===== src/rtl/mem_burst_arbiter_pkg.sv =====
// Shared definitions for the four-channel DDR burst arbiter: channel indices,
// request length width and arbiter state encodings.
package mem_burst_arbiter_pkg;

    localparam int NUM_CH   = 4;
    localparam int LEN_BITS = 10;

    // Channel index order; bit 1 set means a read channel.
    localparam logic [1:0] CH_WR0 = 2'd0;
    localparam logic [1:0] CH_WR1 = 2'd1;
    localparam logic [1:0] CH_RD0 = 2'd2;
    localparam logic [1:0] CH_RD1 = 2'd3;

    typedef enum logic {
        ARB  = 1'b0,
        BUSY = 1'b1
    } arb_state_t;

    function automatic logic is_read_ch(input logic [1:0] ch);
        return ch[1];
    endfunction

endpackage


===== src/rtl/mem_burst_arbiter_rr_pick4.sv =====
// Round-robin picker: first eligible channel at or after ptr, wrapping modulo 4.
module rr_pick4
    import mem_burst_arbiter_pkg::*;
(
    input  logic [NUM_CH-1:0] eligible,
    input  logic [1:0]        ptr,
    output logic [1:0]        grant,
    output logic              valid
);

    logic [1:0] idx;

    always_comb begin
        // NOTE: every output gets a default before the loop so no path leaves it unassigned and no latch is inferred.
        grant = ptr;
        valid = 1'b0;
        idx   = ptr;
        // Scan from the farthest offset down so the closest eligible index wins.
        for (int i = NUM_CH - 1; i >= 0; i--) begin
            idx = ptr + 2'(i);
            if (eligible[idx]) begin
                grant = idx;
                valid = 1'b1;
            end
        end
    end

endmodule


===== src/rtl/mem_burst_arbiter.sv =====
// Four-channel round-robin arbiter (wr0, wr1, rd0, rd1) in front of the DDR burst engine;
// one burst in flight, from grant until the engine's matching finish pulse.
module mem_burst_arbiter
    import mem_burst_arbiter_pkg::*;
#(
    parameter int MEM_DATA_BITS = 64,
    parameter int ADDR_BITS     = 24
) (
    input  logic                     mem_clk,
    input  logic                     rst_n,

    input  logic                     wr0_req,
    input  logic [LEN_BITS-1:0]      wr0_len,
    input  logic [ADDR_BITS-1:0]     wr0_addr,
    output logic                     wr0_data_req,
    input  logic [MEM_DATA_BITS-1:0] wr0_data,
    output logic                     wr0_finish,

    input  logic                     wr1_req,
    input  logic [LEN_BITS-1:0]      wr1_len,
    input  logic [ADDR_BITS-1:0]     wr1_addr,
    output logic                     wr1_data_req,
    input  logic [MEM_DATA_BITS-1:0] wr1_data,
    output logic                     wr1_finish,

    input  logic                     rd0_req,
    input  logic [LEN_BITS-1:0]      rd0_len,
    input  logic [ADDR_BITS-1:0]     rd0_addr,
    output logic                     rd0_data_valid,
    output logic [MEM_DATA_BITS-1:0] rd0_data,
    output logic                     rd0_finish,

    input  logic                     rd1_req,
    input  logic [LEN_BITS-1:0]      rd1_len,
    input  logic [ADDR_BITS-1:0]     rd1_addr,
    output logic                     rd1_data_valid,
    output logic [MEM_DATA_BITS-1:0] rd1_data,
    output logic                     rd1_finish,

    output logic                     rd_burst_req,
    output logic                     wr_burst_req,
    output logic [LEN_BITS-1:0]      rd_burst_len,
    output logic [LEN_BITS-1:0]      wr_burst_len,
    output logic [ADDR_BITS-1:0]     rd_burst_addr,
    output logic [ADDR_BITS-1:0]     wr_burst_addr,
    output logic [MEM_DATA_BITS-1:0] wr_burst_data,
    input  logic                     wr_burst_data_req,
    input  logic                     rd_burst_data_valid,
    input  logic [MEM_DATA_BITS-1:0] rd_burst_data,
    input  logic                     rd_burst_finish,
    input  logic                     wr_burst_finish
);

    arb_state_t           state;
    logic [1:0]           grant;
    logic [1:0]           rr_ptr;
    logic [1:0]           pick;
    logic                 pick_valid;
    logic [NUM_CH-1:0]    eligible;
    logic [LEN_BITS-1:0]  ch_len  [NUM_CH];
    logic [ADDR_BITS-1:0] ch_addr [NUM_CH];
    logic                 busy;
    logic                 done;

    assign ch_len[CH_WR0]  = wr0_len;
    assign ch_len[CH_WR1]  = wr1_len;
    assign ch_len[CH_RD0]  = rd0_len;
    assign ch_len[CH_RD1]  = rd1_len;
    assign ch_addr[CH_WR0] = wr0_addr;
    assign ch_addr[CH_WR1] = wr1_addr;
    assign ch_addr[CH_RD0] = rd0_addr;
    assign ch_addr[CH_RD1] = rd1_addr;

    // Zero-length requests are never eligible, so they never get a grant or a finish.
    assign eligible = {rd1_req && (rd1_len != '0), rd0_req && (rd0_len != '0),
                       wr1_req && (wr1_len != '0), wr0_req && (wr0_len != '0)};

    rr_pick4 u_pick (
        .eligible (eligible),
        .ptr      (rr_ptr),
        .grant    (pick),
        .valid    (pick_valid)
    );

    assign busy = (state == BUSY);
    // Only the finish matching the granted direction ends the burst.
    assign done = busy && (is_read_ch(grant) ? rd_burst_finish : wr_burst_finish);

    always_ff @(posedge mem_clk or negedge rst_n) begin
        if (!rst_n) begin
            state         <= ARB;
            grant         <= CH_WR0;
            rr_ptr        <= CH_WR0;
            rd_burst_req  <= 1'b0;
            wr_burst_req  <= 1'b0;
            rd_burst_len  <= '0;
            wr_burst_len  <= '0;
            rd_burst_addr <= '0;
            wr_burst_addr <= '0;
        end else begin
            // NOTE: non-blocking assignments so every register here updates from pre-edge values.
            case (state)
                ARB: begin
                    if (pick_valid) begin
                        grant <= pick;
                        state <= BUSY;
                        if (is_read_ch(pick)) begin
                            rd_burst_req  <= 1'b1;
                            rd_burst_len  <= ch_len[pick];
                            rd_burst_addr <= ch_addr[pick];
                        end else begin
                            wr_burst_req  <= 1'b1;
                            wr_burst_len  <= ch_len[pick];
                            wr_burst_addr <= ch_addr[pick];
                        end
                    end
                end
                BUSY: begin
                    if (done) begin
                        rd_burst_req <= 1'b0;
                        wr_burst_req <= 1'b0;
                        rr_ptr       <= grant + 2'd1;
                        state        <= ARB;
                    end
                end
                default: state <= ARB;
            endcase
        end
    end

    assign wr0_data_req   = busy && (grant == CH_WR0) && wr_burst_data_req;
    assign wr1_data_req   = busy && (grant == CH_WR1) && wr_burst_data_req;
    assign rd0_data_valid = busy && (grant == CH_RD0) && rd_burst_data_valid;
    assign rd1_data_valid = busy && (grant == CH_RD1) && rd_burst_data_valid;

    assign wr0_finish = busy && (grant == CH_WR0) && wr_burst_finish;
    assign wr1_finish = busy && (grant == CH_WR1) && wr_burst_finish;
    assign rd0_finish = busy && (grant == CH_RD0) && rd_burst_finish;
    assign rd1_finish = busy && (grant == CH_RD1) && rd_burst_finish;

    assign wr_burst_data = (busy && grant == CH_WR0) ? wr0_data :
                           (busy && grant == CH_WR1) ? wr1_data : '0;

    assign rd0_data = rd_burst_data;
    assign rd1_data = rd_burst_data;

endmodule


===== config.mk =====
export PLATFORM = ihp-sg13g2
export DESIGN_NAME = mem_burst_arbiter
export DESIGN_NICKNAME = d
export VERILOG_FILES = /design/src/rtl/mem_burst_arbiter_pkg.sv /design/src/rtl/mem_burst_arbiter_rr_pick4.sv /design/src/rtl/mem_burst_arbiter.sv
export SDC_FILE = /design/constraint.sdc
export NUM_CORES = 1
export LEC_CHECK = 0
export BUFFER_PORTS_ARGS = -buffer_cell sg13g2_buf_1
export CAP_MARGIN = 20
export CORE_ASPECT_RATIO = 1.4
export CORE_MARGIN = 25
export CORE_UTILIZATION = 42
export CTS_BUF_LIST = sg13g2_buf_4
export CTS_CLUSTER_DIAMETER = 150
export CTS_CLUSTER_SIZE = 7
export DETAILED_ROUTE_END_ITERATION = 10
export GPL_TIMING_DRIVEN = 0
export PLACE_DENSITY = 0.84
export SLEW_MARGIN = 20
export SYNTH_ARGS = -nofsm -noshare
export SYNTH_HDL_FRONTEND = slang
export SYNTH_SLANG_ARGS = --single-unit

===== constraint.sdc =====
create_clock -name mem_clk -period 1.9 [get_ports mem_clk]
set_clock_uncertainty 0.1 [all_clocks]
set_input_delay 0.19 -clock mem_clk [delete_from_list [all_inputs] [get_ports mem_clk]]
set_output_delay 0.19 -clock mem_clk [all_outputs]
set_load 0.005 [all_outputs]

==> out/results.ini, run 1 <==
[drt]
num_vias=9321
first_pass_iteration_count_of_the_detailed_router=5
wire_per_inst_um=33.9
routed_wl_um=54100
drt-vias-per-instance=5.84
dr.first_iter.drc_count=764
remaining_drc_errors=0
postRouteAntennaNets=0

[clock_tree]
worst_skew_pair.late_latency_ns=0.29
ctsRootBufferMaster=sg13g2_buf_4
clock_tree_from_tritoncts=built
tritoncts.num_buffers=17
clkSlewWorstSetupHoldPaths_ns=0.05
clk_path_buf_depth=2
clock-sinks=75
htreeDepth=4

[timing]
setup_tns_ns=0
slew_viols_final=0
finalSetupViolCount=0
timing.final.ws_setup_ns=0.0848
hold_ws_ns=0.0126
timing.final.crit_period_ns=1.82
report.final.hold_viol_count=0
pins_over_their_fanout_limit=1
setup_repair_after_global_routing_missed_its_margin=false
max_slew_margin_pct=87.1
max_clock_freq_ghz=0.551
finalCritPeriodShare_pct=95.5
worst-slew-pin-transition_ns=0.324

[layout]
finish.cell_count_without_fillers=1595
final_cell_mix=sg13g2_buf_1 (782), sg13g2_inv_1 (142), sg13g2_dfrbpq_1 (74)
antenna_cells_inserted=0
final_core_utilization_pct=64.1
post_route_cells_drive_above_1_share_pct=6.08
area_overhead_vs_synth_pct=47.8
layout_commonest_cell=sg13g2_buf_1
num-nets-final=1930

[logic_synthesis]
synthFlopType=sg13g2_dfrbpq_1
synth-warning-count=1
synth.top_cells.by_area=sg13g2_dfrbpq_1 (33%), sg13g2_buf_1 (11%), sg13g2_a221oi_1 (9.0%), sg13g2_a22oi_1 (6.7%), sg13g2_inv_1 (6.6%)
syn-mean-instance-area_um2=12.3
synth_comb_area_leader=simple AND/OR/NAND/NOR gates
synth-seq-cells=75
synth_area_leader_cell=sg13g2_dfrbpq_1
seq_area_frac_synth_pct=32.5
synth-compound-area-share_pct=19.5
xor_and_xnor_area_share_after_synthesis_pct=0.129
yosys.area_share.simple_pct=24.0
syn-num-nets=1254
synth.lib_cells_used.distinct=26
post_synth_mux_area_share_pct=0.321
syn_area_mm2=0.0113
post_synth_inst_count=916
yosysTopAreaCellShare_pct=32.5

[global_routing]
vias_in_the_first_global_route=8783
grt_start_max_net_pins=17
remaining_global_route_overflow=0
grt_pass1_wl_um=74200
grtUsageTotal_pct=14.9
initial_antenna_violation_count=0

[run_status]
status=finished, violations left
failed_checks=max-fanout violations

[power]
powerDensity_mw_per_mm2=527
leakage_nw=685
ir_drop_mv=8.88

[placement]
detailedPlacementHpwl_um=47000
placed_cells=1547
dpl_worst_slack_ns=-0.315
io_buffer_count=543
gp_congestion=0.825

[floorplan]
die_height_um=244
die_x_um=189
io_pins=608
design.core.area_mm2=0.0260
fp.dieArea_mm2=0.0460
std_cell_rows=50
tapcell.inserted=0
initial_util_pct=43.4

[worst_setup_path]
worst-setup-path-type=input pin to flip-flop
worstPathRequired_ns=1.94
critPathCaptureType=flip-flop
critPathMaxFanout=8
worst_ep_arrival_time_ns=1.85
crit_path_start_kind=input pin

[hold_path]
hold_path_class=input pin to flip-flop

[flow_run]
drv.max_cap_violation_count=0

==> flip-flops by register name, indices dropped and copies added (netlist names) <==
| register | cells |
|---|---|
| wr_burst_req | 1 |
| wr_burst_addr | 24 |
| busy | 1 |
| rd_burst_addr | 24 |
| rd_burst_len | 10 |
| grant | 2 |
| wr_burst_len | 10 |
| rr_ptr | 2 |
| rd_burst_req | 1 |
==> layer usage <==
| layer | track usage (%) | vias up | share of wire, % | wire [µm] |
|---|---|---|---|---|
| Metal1 | - | 4445 | - | - |
| Metal2 | 35.2 | 4341 | 45 | 24400 |
| Metal3 | 24.8 | 527 | 48 | 25900 |
| Metal4 | 0.975 | 8 | 6.7 | 3640 |
| Metal5 | 0 | - | 0.10 | 55 |
==> repair_timing <==
action                     CTS  global route
gates resized for setup     17            23
setup buffers                1             7
hold buffers                18             5
hold endpoints to repair    18             5
pin swaps                    1             3
setup endpoints to repair   60            89
==> layout make-up <==
cell class,count,area [µm²]
Buffer,215,1880
Clock buffer,17,247
Clock inverter,5,27.2
Fill cell,1391,9350
Inverter,137,746
Multi-Input combinational cell,484,4970
Sequential cell,75,3680
Timing Repair Buffer,662,5150
==> through the flow <==
stage / instance area [µm²] / total power [W]
finish: 16700 / 0.00879
detailed placement: 15900 / 0.00784
global placement: 15200 / 0.00747
CTS: 16500 / 0.00865
global route: 16700 / 0.00934
floorplan: 11300 / 0.00574
==> cells in the mapped netlist, drive strengths merged (2+ instances only) <==
cell    count
a21o        2
a21oi       3
a221oi     70
a22oi      70
and2        7
and3        3
buf       220
dfrbpq     75
inv       137
mux2        2
nand2      47
nand2b     69
nand3      40
nand4      35
nor2       46
nor2b       3
nor3        2
nor4       42
o21ai      41
==> worst paths after layout <==
kind / slack [ns] / cells after the start / end / from
worst max-delay path: 0.08 / 12 / wr_burst_addr[21] / wr0_len[9]
worst min-delay path: 0.01 / 3 / rd_burst_addr[19] / rd1_addr[19]
worst max register to register: 0.14 / 11 / wr_burst_addr[21] / rr_ptr[1]
worst min register to register: 0.19 / 2 / wr_burst_req / wr_burst_req
max in group asynchronous: 0.80 / 5 / wr_burst_len[3] / rst_n
min in group asynchronous: 0.18 / 2 / rd_burst_addr[19] / rst_n
==> worst max-delay path, stage by stage <==
cell,delay [ns]
sg13g2_buf_1,0.07
sg13g2_nor4_1,0.25
sg13g2_nand3_1,0.14
sg13g2_buf_4,0.11
sg13g2_a22oi_1,0.17
sg13g2_a221oi_1,0.18
sg13g2_nor2_2,0.11
sg13g2_buf_8,0.10
sg13g2_buf_4,0.09
sg13g2_buf_1,0.19
sg13g2_a221oi_1,0.13
sg13g2_a221oi_1,0.13
==> power by group <==
group	switching (W)	internal, W
Clock	0.000402	0.000334
Combinational	0.00270	0.00198
Sequential	0.000247	0.00313
==> kinds of logic (layout without fill, tap and decap cells) <==
family          count (synthesis)  count (layout)
buf+inv                       357            1036
simple gates                  295             295
flops                          75              75
compound gates                186             186
xor+xnor                        1               1
mux                             2               2
No activity file was read; power rests on OpenSTA's default activity.
==> run 2: changes to the inputs <==
- CTS_BUF_LIST: sg13g2_buf_4 -> sg13g2_buf_4 sg13g2_buf_8
- HOLD_SLACK_MARGIN: default -> 0.06
==> out/results.ini, run 2 (synthesized netlist as in run 1, its figures left out) <==
[floorplan]
tapcell.inserted=0
io_pins=608
std_cell_rows=50
die_x_um=189
initial_util_pct=43.4
die_height_um=244
fp.dieArea_mm2=0.0460
design.core.area_mm2=0.0260

[worst_setup_path]
crit-reg2reg-capture=wr_burst_addr[17]
crit_chain=buf_1 -> nor4_1 -> nand3_1 -> buf_1 -> a22oi_1 -> a221oi_1 -> nor2_1 -> buf_4 -> buf_8 -> buf_1 -> nor2_1 -> a221oi_1
cp_num_buf_inv=5
cp.depth=12
reg2reg_slack_ns=0.11
cp_slowest_cell=sg13g2_nor4_1
slowest_delay_ns=0.18
worst_ep_arrival_time_ns=1.78
timing.critical_path.max_delay_family=buffers and inverters
critPathCaptureType=flip-flop
crit_path_start=wr1_len[9]
worst-setup-path-type=input pin to flip-flop
worstPathRequired_ns=1.87
cp-endpoint=wr_burst_addr[0]
crit_path_frequent_cell=sg13g2_buf_1
worst-r2r-cell-count=12
critPathMaxFanout=8
rr_startpoint=rr_ptr[1]
crit_path_start_kind=input pin

[layout]
layout.cell_area.non_filler_mm2=0.0168
post_route_cells_drive_above_1_share_pct=6.29
num-nets-final=1925
layout_commonest_cell=sg13g2_buf_1
final-seq-area_mm2=0.00368
area_overhead_vs_synth_pct=48.3
fillers=1407
antenna_cells_inserted=0
multi_input_area_mm2=0.00499
biggestRegsByFlops=rd_burst_addr x24, wr_burst_addr x24
final_cell_mix=sg13g2_buf_1 (781), sg13g2_inv_1 (141), sg13g2_dfrbpq_1 (74)

[power]
leakage_nw=680
ir_drop_mv=7.26
powerDensity_mw_per_mm2=546

[global_routing]
grt_pass1_wl_um=74400
initial_antenna_violation_count=0
grtUsageTotal_pct=15.0
remaining_global_route_overflow=0
vias_in_the_first_global_route=8780
grt_start_max_net_pins=17

[drt]
dr_wl_metal3_um=25900
routed_wl_um=54000
wl_metal4_um=4050
dr.first_iter.drc_count=763
postRouteAntennaNets=0
drt-vias-per-instance=5.86
num_vias=9321
first_pass_iteration_count_of_the_detailed_router=5
wire_per_inst_um=33.9
remaining_drc_errors=0
route.layer.metal2.wl_um=24000

[timing]
setup_tns_ns=0
max_slew_margin_pct=89.6
timing.final.crit_period_ns=1.81
setup_repair_after_global_routing_missed_its_margin=false
finalCritPeriodShare_pct=95.0
finalSetupViolCount=0
max_clock_freq_ghz=0.554
pins_over_their_fanout_limit=1
worst-slew-pin-transition_ns=0.261
report.final.hold_viol_count=0
slew_viols_final=0

[clock_tree]
clk_path_buf_depth=2
clkSlewWorstSetupHoldPaths_ns=0.03
htreeDepth=4
tritoncts.num_buffers=17
ctsRootBufferMaster=sg13g2_buf_8
worst_skew_pair.late_latency_ns=0.23
clock_tree_from_tritoncts=built
clock-sinks=75

[placement]
io_buffer_count=543
detailedPlacementHpwl_um=47000
placed_cell_area_mm2=0.0159
gp_congestion=0.825

[hold_path]
hold_path_class=input pin to flip-flop

[flow_run]
drv.max_cap_violation_count=0

[run_status]
failed_checks=max-fanout violations
status=finished, violations left

[run 2: cell types whose count changed in the layout (fill, tap and decap cells not counted)]
cell                  before  now
sg13g2_buf_4              44   27
sg13g2_buf_8              12   26
sg13g2_dlygate4sd3_1      23   19
sg13g2_buf_2              33   36
sg13g2_nor4_1             38   36
sg13g2_nor4_2              4    6
sg13g2_buf_1             782  781
sg13g2_inv_1             142  141
sg13g2_inv_2               0    1
[run 2: repair_timing]
item | 4_1_cts | 5_1_grt
setup endpoints to repair | 76 | 96
hold endpoints to repair | 16 | 3
setup buffers | 3 | 2
hold buffers | 16 | 3
gates resized for setup | 13 | 24
pin swaps | 3 | 3
[run 2: metrics by stage]
| step | setup WS (ns) | hold slack [ns] | total power, W | utilization [%] | std cells |
|---|---|---|---|---|---|
| after floorplan | 0.405 | 0.174 | 0.00574 | - | 916 |
| after global placement | -0.543 | 0.175 | 0.00747 | 58.5 | 1459 |
| after detailed placement | -0.315 | 0.189 | 0.00784 | 61.0 | 1547 |
| after CTS | 0.0196 | 0.0622 | 0.00904 | 63.8 | 1587 |
| after global routing | 0.00695 | 0.0605 | 0.00970 | 64.3 | 1590 |
| final | 0.0948 | 0.0750 | 0.00914 | 64.3 | 1590 |
[run 2: cell type report]
cell class / instances / area share, %
Inverter: 137 / 4.46
Clock buffer: 17 / 2.39
Timing Repair Buffer: 655 / 30.0
Sequential cell: 75 / 21.9
Buffer: 217 / 11.3
Multi-Input combinational cell: 484 / 29.8
Clock inverter: 5 / 0.162
[run 2: where the power goes]
| group | internal [W] | switching, W |
|---|---|---|
| logic | 0.00194 | 0.00270 |
| registers | 0.00314 | 0.000237 |
| clock network | 0.000659 | 0.000467 |
| total | 0.00573 | 0.00341 |
[run 2: how the worst min path moves through the flow]
| stage | cells after the start | endpoint | slack, ns | start |
|---|---|---|---|---|
| finish | 3 | rd_burst_addr[19] | 0.07 | rd1_addr[19] |
| global placement | 2 | wr_burst_req | 0.17 | wr_burst_req |
| floorplan | 2 | wr_burst_req | 0.17 | wr_burst_req |
| global route | 3 | rd_burst_addr[1] | 0.06 | rd1_addr[1] |
| CTS | 3 | rd_burst_addr[22] | 0.06 | rd1_addr[22] |
| detailed placement | 2 | wr_burst_req | 0.19 | wr_burst_req |
[run 2: layer usage]
| layer | share of wire (%) | GRT usage (%) | up-vias |
|---|---|---|---|
| Metal5 | 0.11 | 0 | - |
| Metal4 | 7.5 | 0.985 | 14 |
| Metal3 | 48 | 24.9 | 524 |
| Metal2 | 44 | 35.4 | 4342 |
| Metal1 | - | - | 4441 |
[run 2: worst min-delay path: cells and delay by family]
family                 cells  cell delay (ns)
AND/OR/NAND/NOR            2             0.11
buffers and inverters      1             0.05
==> run 3: changes to the inputs <==
- ABC_AREA: default -> 1
- CORE_UTILIZATION: 42 -> 44
- PLACE_DENSITY: 0.84 -> 0.85
==> out/results.ini, run 3 <==
[logic_synthesis]
synth-seq-cells=75
yosysTopAreaCellShare_pct=29.6
syn-num-nets=1426
post_synth_inst_count=1088
synth-warning-count=1
post_synth_mux_area_share_pct=0
synth_most_common_cell=sg13g2_nand2_1
synth_area_leader_cell=sg13g2_dfrbpq_1
synth.lib_cells_used.distinct=27
synthTopCellsByCount=sg13g2_nand2_1 (397), sg13g2_buf_1 (155), sg13g2_nand2_2 (149)
synth.top_cells.by_area=sg13g2_dfrbpq_1 (30%), sg13g2_nand2_1 (23%), sg13g2_nand2_2 (13%), sg13g2_buf_1 (9.1%), sg13g2_nand3_1 (5.8%)
synthFlopType=sg13g2_dfrbpq_1
syn_area_mm2=0.0124
xor_and_xnor_area_share_after_synthesis_pct=0.234
synth-compound-area-share_pct=5.46
seq_area_frac_synth_pct=29.6
synth_comb_area_leader=simple AND/OR/NAND/NOR gates
syn-mean-instance-area_um2=11.4
yosys.area_share.simple_pct=45.0

[clock_tree]
htreeDepth=4
clk_path_buf_depth=2
cts_hold_fix_bufs=0
clock-sinks=75
clock_tree_from_tritoncts=built
tritoncts.num_buffers=17
ctsRootBufferMaster=sg13g2_buf_8
clkSlewWorstSetupHoldPaths_ns=0.03
worst_skew_pair.late_latency_ns=0.23

[worst_setup_path]
rr_startpoint=rr_ptr[0]
critPathCaptureType=flip-flop
crit_path_start_kind=input pin
critPathMaxFanout=8
timing.critical_path.max_delay_family=simple AND/OR/NAND/NOR gates
reg2reg_slack_ns=0.07
worst_ep_arrival_time_ns=1.85
slowest_delay_ns=0.14
crit_chain=buf_1 -> or2_1 -> nor3_2 -> nand2_1 -> nand3_1 -> nand2_1 -> nand2_2 -> nand2_2 -> nor2_2 -> nand2_2 -> nand2_2 -> buf_8 -> buf_8 -> buf_4 -> nand2_1 -> nand2_1 -> nand2_1 -> nand2_1 -> nand2_1 -> nand2_1
cp_num_buf_inv=4
worstPathRequired_ns=1.91
worst-setup-path-type=input pin to flip-flop
worst-r2r-cell-count=17
crit-reg2reg-capture=rd_burst_addr[22]
crit_path_frequent_cell=sg13g2_nand2_1
cp_slowest_cell=sg13g2_or2_1

[drt]
route.layer.metal2.wl_um=23700
dr_wl_metal3_um=25000
postRouteAntennaNets=0
routed_wl_um=53900
wl_metal4_um=5080
remaining_drc_errors=0
wire_per_inst_um=31.1
num_vias=9145
drt-vias-per-instance=5.27
dr.first_iter.drc_count=663
first_pass_iteration_count_of_the_detailed_router=5

[layout]
post_route_cells_drive_above_1_share_pct=16.3
fillers=1521
area_overhead_vs_synth_pct=44.4
layout_commonest_cell=sg13g2_buf_1
layout.cell_area.non_filler_mm2=0.0179
final_cell_mix=sg13g2_buf_1 (738), sg13g2_nand2_1 (382), sg13g2_nand2_2 (164)
biggestRegsByFlops=rd_burst_addr x24, wr_burst_addr x24
antenna_cells_inserted=0
num-nets-final=2070
final-seq-area_mm2=0.00368
multi_input_area_mm2=0.00639

[floorplan]
std_cell_rows=52
fp.dieArea_mm2=0.0478
die_height_um=249
initial_util_pct=44.8
tapcell.inserted=0
die_x_um=192
io_pins=608
design.core.area_mm2=0.0277

[global_routing]
initial_antenna_violation_count=0
grt_start_max_net_pins=17
remaining_global_route_overflow=0
vias_in_the_first_global_route=8290
grtUsageTotal_pct=14.2
grt_pass1_wl_um=71700

[timing]
report.final.hold_viol_count=0
finalCritPeriodShare_pct=96.8
hold_ws_ns=0.180
pins_over_their_fanout_limit=1
slew_viols_final=0
max_clock_freq_ghz=0.544
worst-slew-pin-transition_ns=0.272
finalSetupViolCount=0
max_slew_margin_pct=89.1
setup_tns_ns=0
timing.final.crit_period_ns=1.84

[power]
powerDensity_mw_per_mm2=817
leakage_nw=738
p_total_w=0.0146
ir_drop_mv=32.4

[hold_path]
hold_path_class=input pin to flip-flop
worstHoldPathCells=4
hold_end=busy
min-delay-start=wr_burst_finish

[run_status]
failed_checks=max-fanout violations
status=finished, violations left

[placement]
placed_cell_area_mm2=0.0169
gp_congestion=0.733
detailedPlacementHpwl_um=48300
io_buffer_count=543

[flow_run]
drv.max_cap_violation_count=0

[run 3: kinds of logic (layout without fill, tap and decap cells)]
group                  Yosys count  count (layout)
AO/OA/AOI/OAI                   74              74
flip-flops                      75              75
AND/OR/NAND/NOR                666             666
buffers and inverters          271             918
XOR/XNOR                         2               2
[run 3: what timing repair did]
action,4_1_cts,5_1_grt
setup buffers,0,16
gates resized for setup,56,53
endpoints found under the setup margin,114,121
pin swaps,2,9
[run 3: layout make-up]
cell class,instances,share of cell area [%]
Multi-Input combinational cell,742,35.6
Sequential cell,75,20.5
Timing Repair Buffer,628,28.0
Inverter,79,2.62
Clock buffer,17,2.24
Buffer,189,10.9
Clock inverter,5,0.152
[run 3: power breakdown]
| part | switching, W | internal (W) |
|---|---|---|
| Clock | 0.000452 | 0.000659 |
| Combinational | 0.00552 | 0.00458 |
| Sequential | 0.000236 | 0.00320 |
[run 3: layer usage]
metal | global-route usage [%] | share of wire, %
Metal5 | 0 | 0.13
Metal4 | 2.79 | 9.4
Metal3 | 22.5 | 46
Metal2 | 33.1 | 44
[run 3: how the worst max path moves through the flow]
stage                     depth (start not counted)           endpoint       start  slack (ns)
final                                            20  rd_burst_addr[22]  wr0_len[9]        0.06
after global placement                            1  rd_burst_addr[19]       rst_n       -0.48
after CTS                                        21   rd_burst_addr[5]   rr_ptr[0]       0.001
after floorplan                                  20    rd_burst_len[1]  rd1_len[3]        0.31
after detailed placement                         22  rd_burst_addr[17]  wr1_len[9]       -0.67
after global routing                             17  wr_burst_addr[23]   rr_ptr[0]       -0.03
[run 3: worst reg2reg max path, stage delays in order, from the launching register on]
cell,delay [ns]
sg13g2_dfrbpq_2,0.21
sg13g2_buf_16,0.09
sg13g2_nand3_1,0.11
sg13g2_buf_1,0.10
sg13g2_a21oi_2,0.11
sg13g2_nor2_2,0.07
sg13g2_nand2_1,0.05
sg13g2_nand2_1,0.09
sg13g2_nand2_1,0.07
sg13g2_nand2_1,0.05
sg13g2_nand2_1,0.05
sg13g2_buf_8,0.09
sg13g2_buf_4,0.10
sg13g2_buf_2,0.13
sg13g2_nand2_1,0.10
sg13g2_nand2_1,0.10
sg13g2_nand2_1,0.06
sg13g2_nand2_1,0.04
[run 3: per-stage QoR]
| stage | setup slack, ns | utilization, % | instances |
|---|---|---|---|
| floorplan | 0.307 | - | 1088 |
| global placement | -0.480 | 59.0 | 1631 |
| detailed placement | -0.669 | 60.8 | 1700 |
| CTS | 0.000988 | 63.2 | 1722 |
| global route | -0.0287 | 64.7 | 1735 |
| finish | 0.0604 | 64.7 | 1735 |
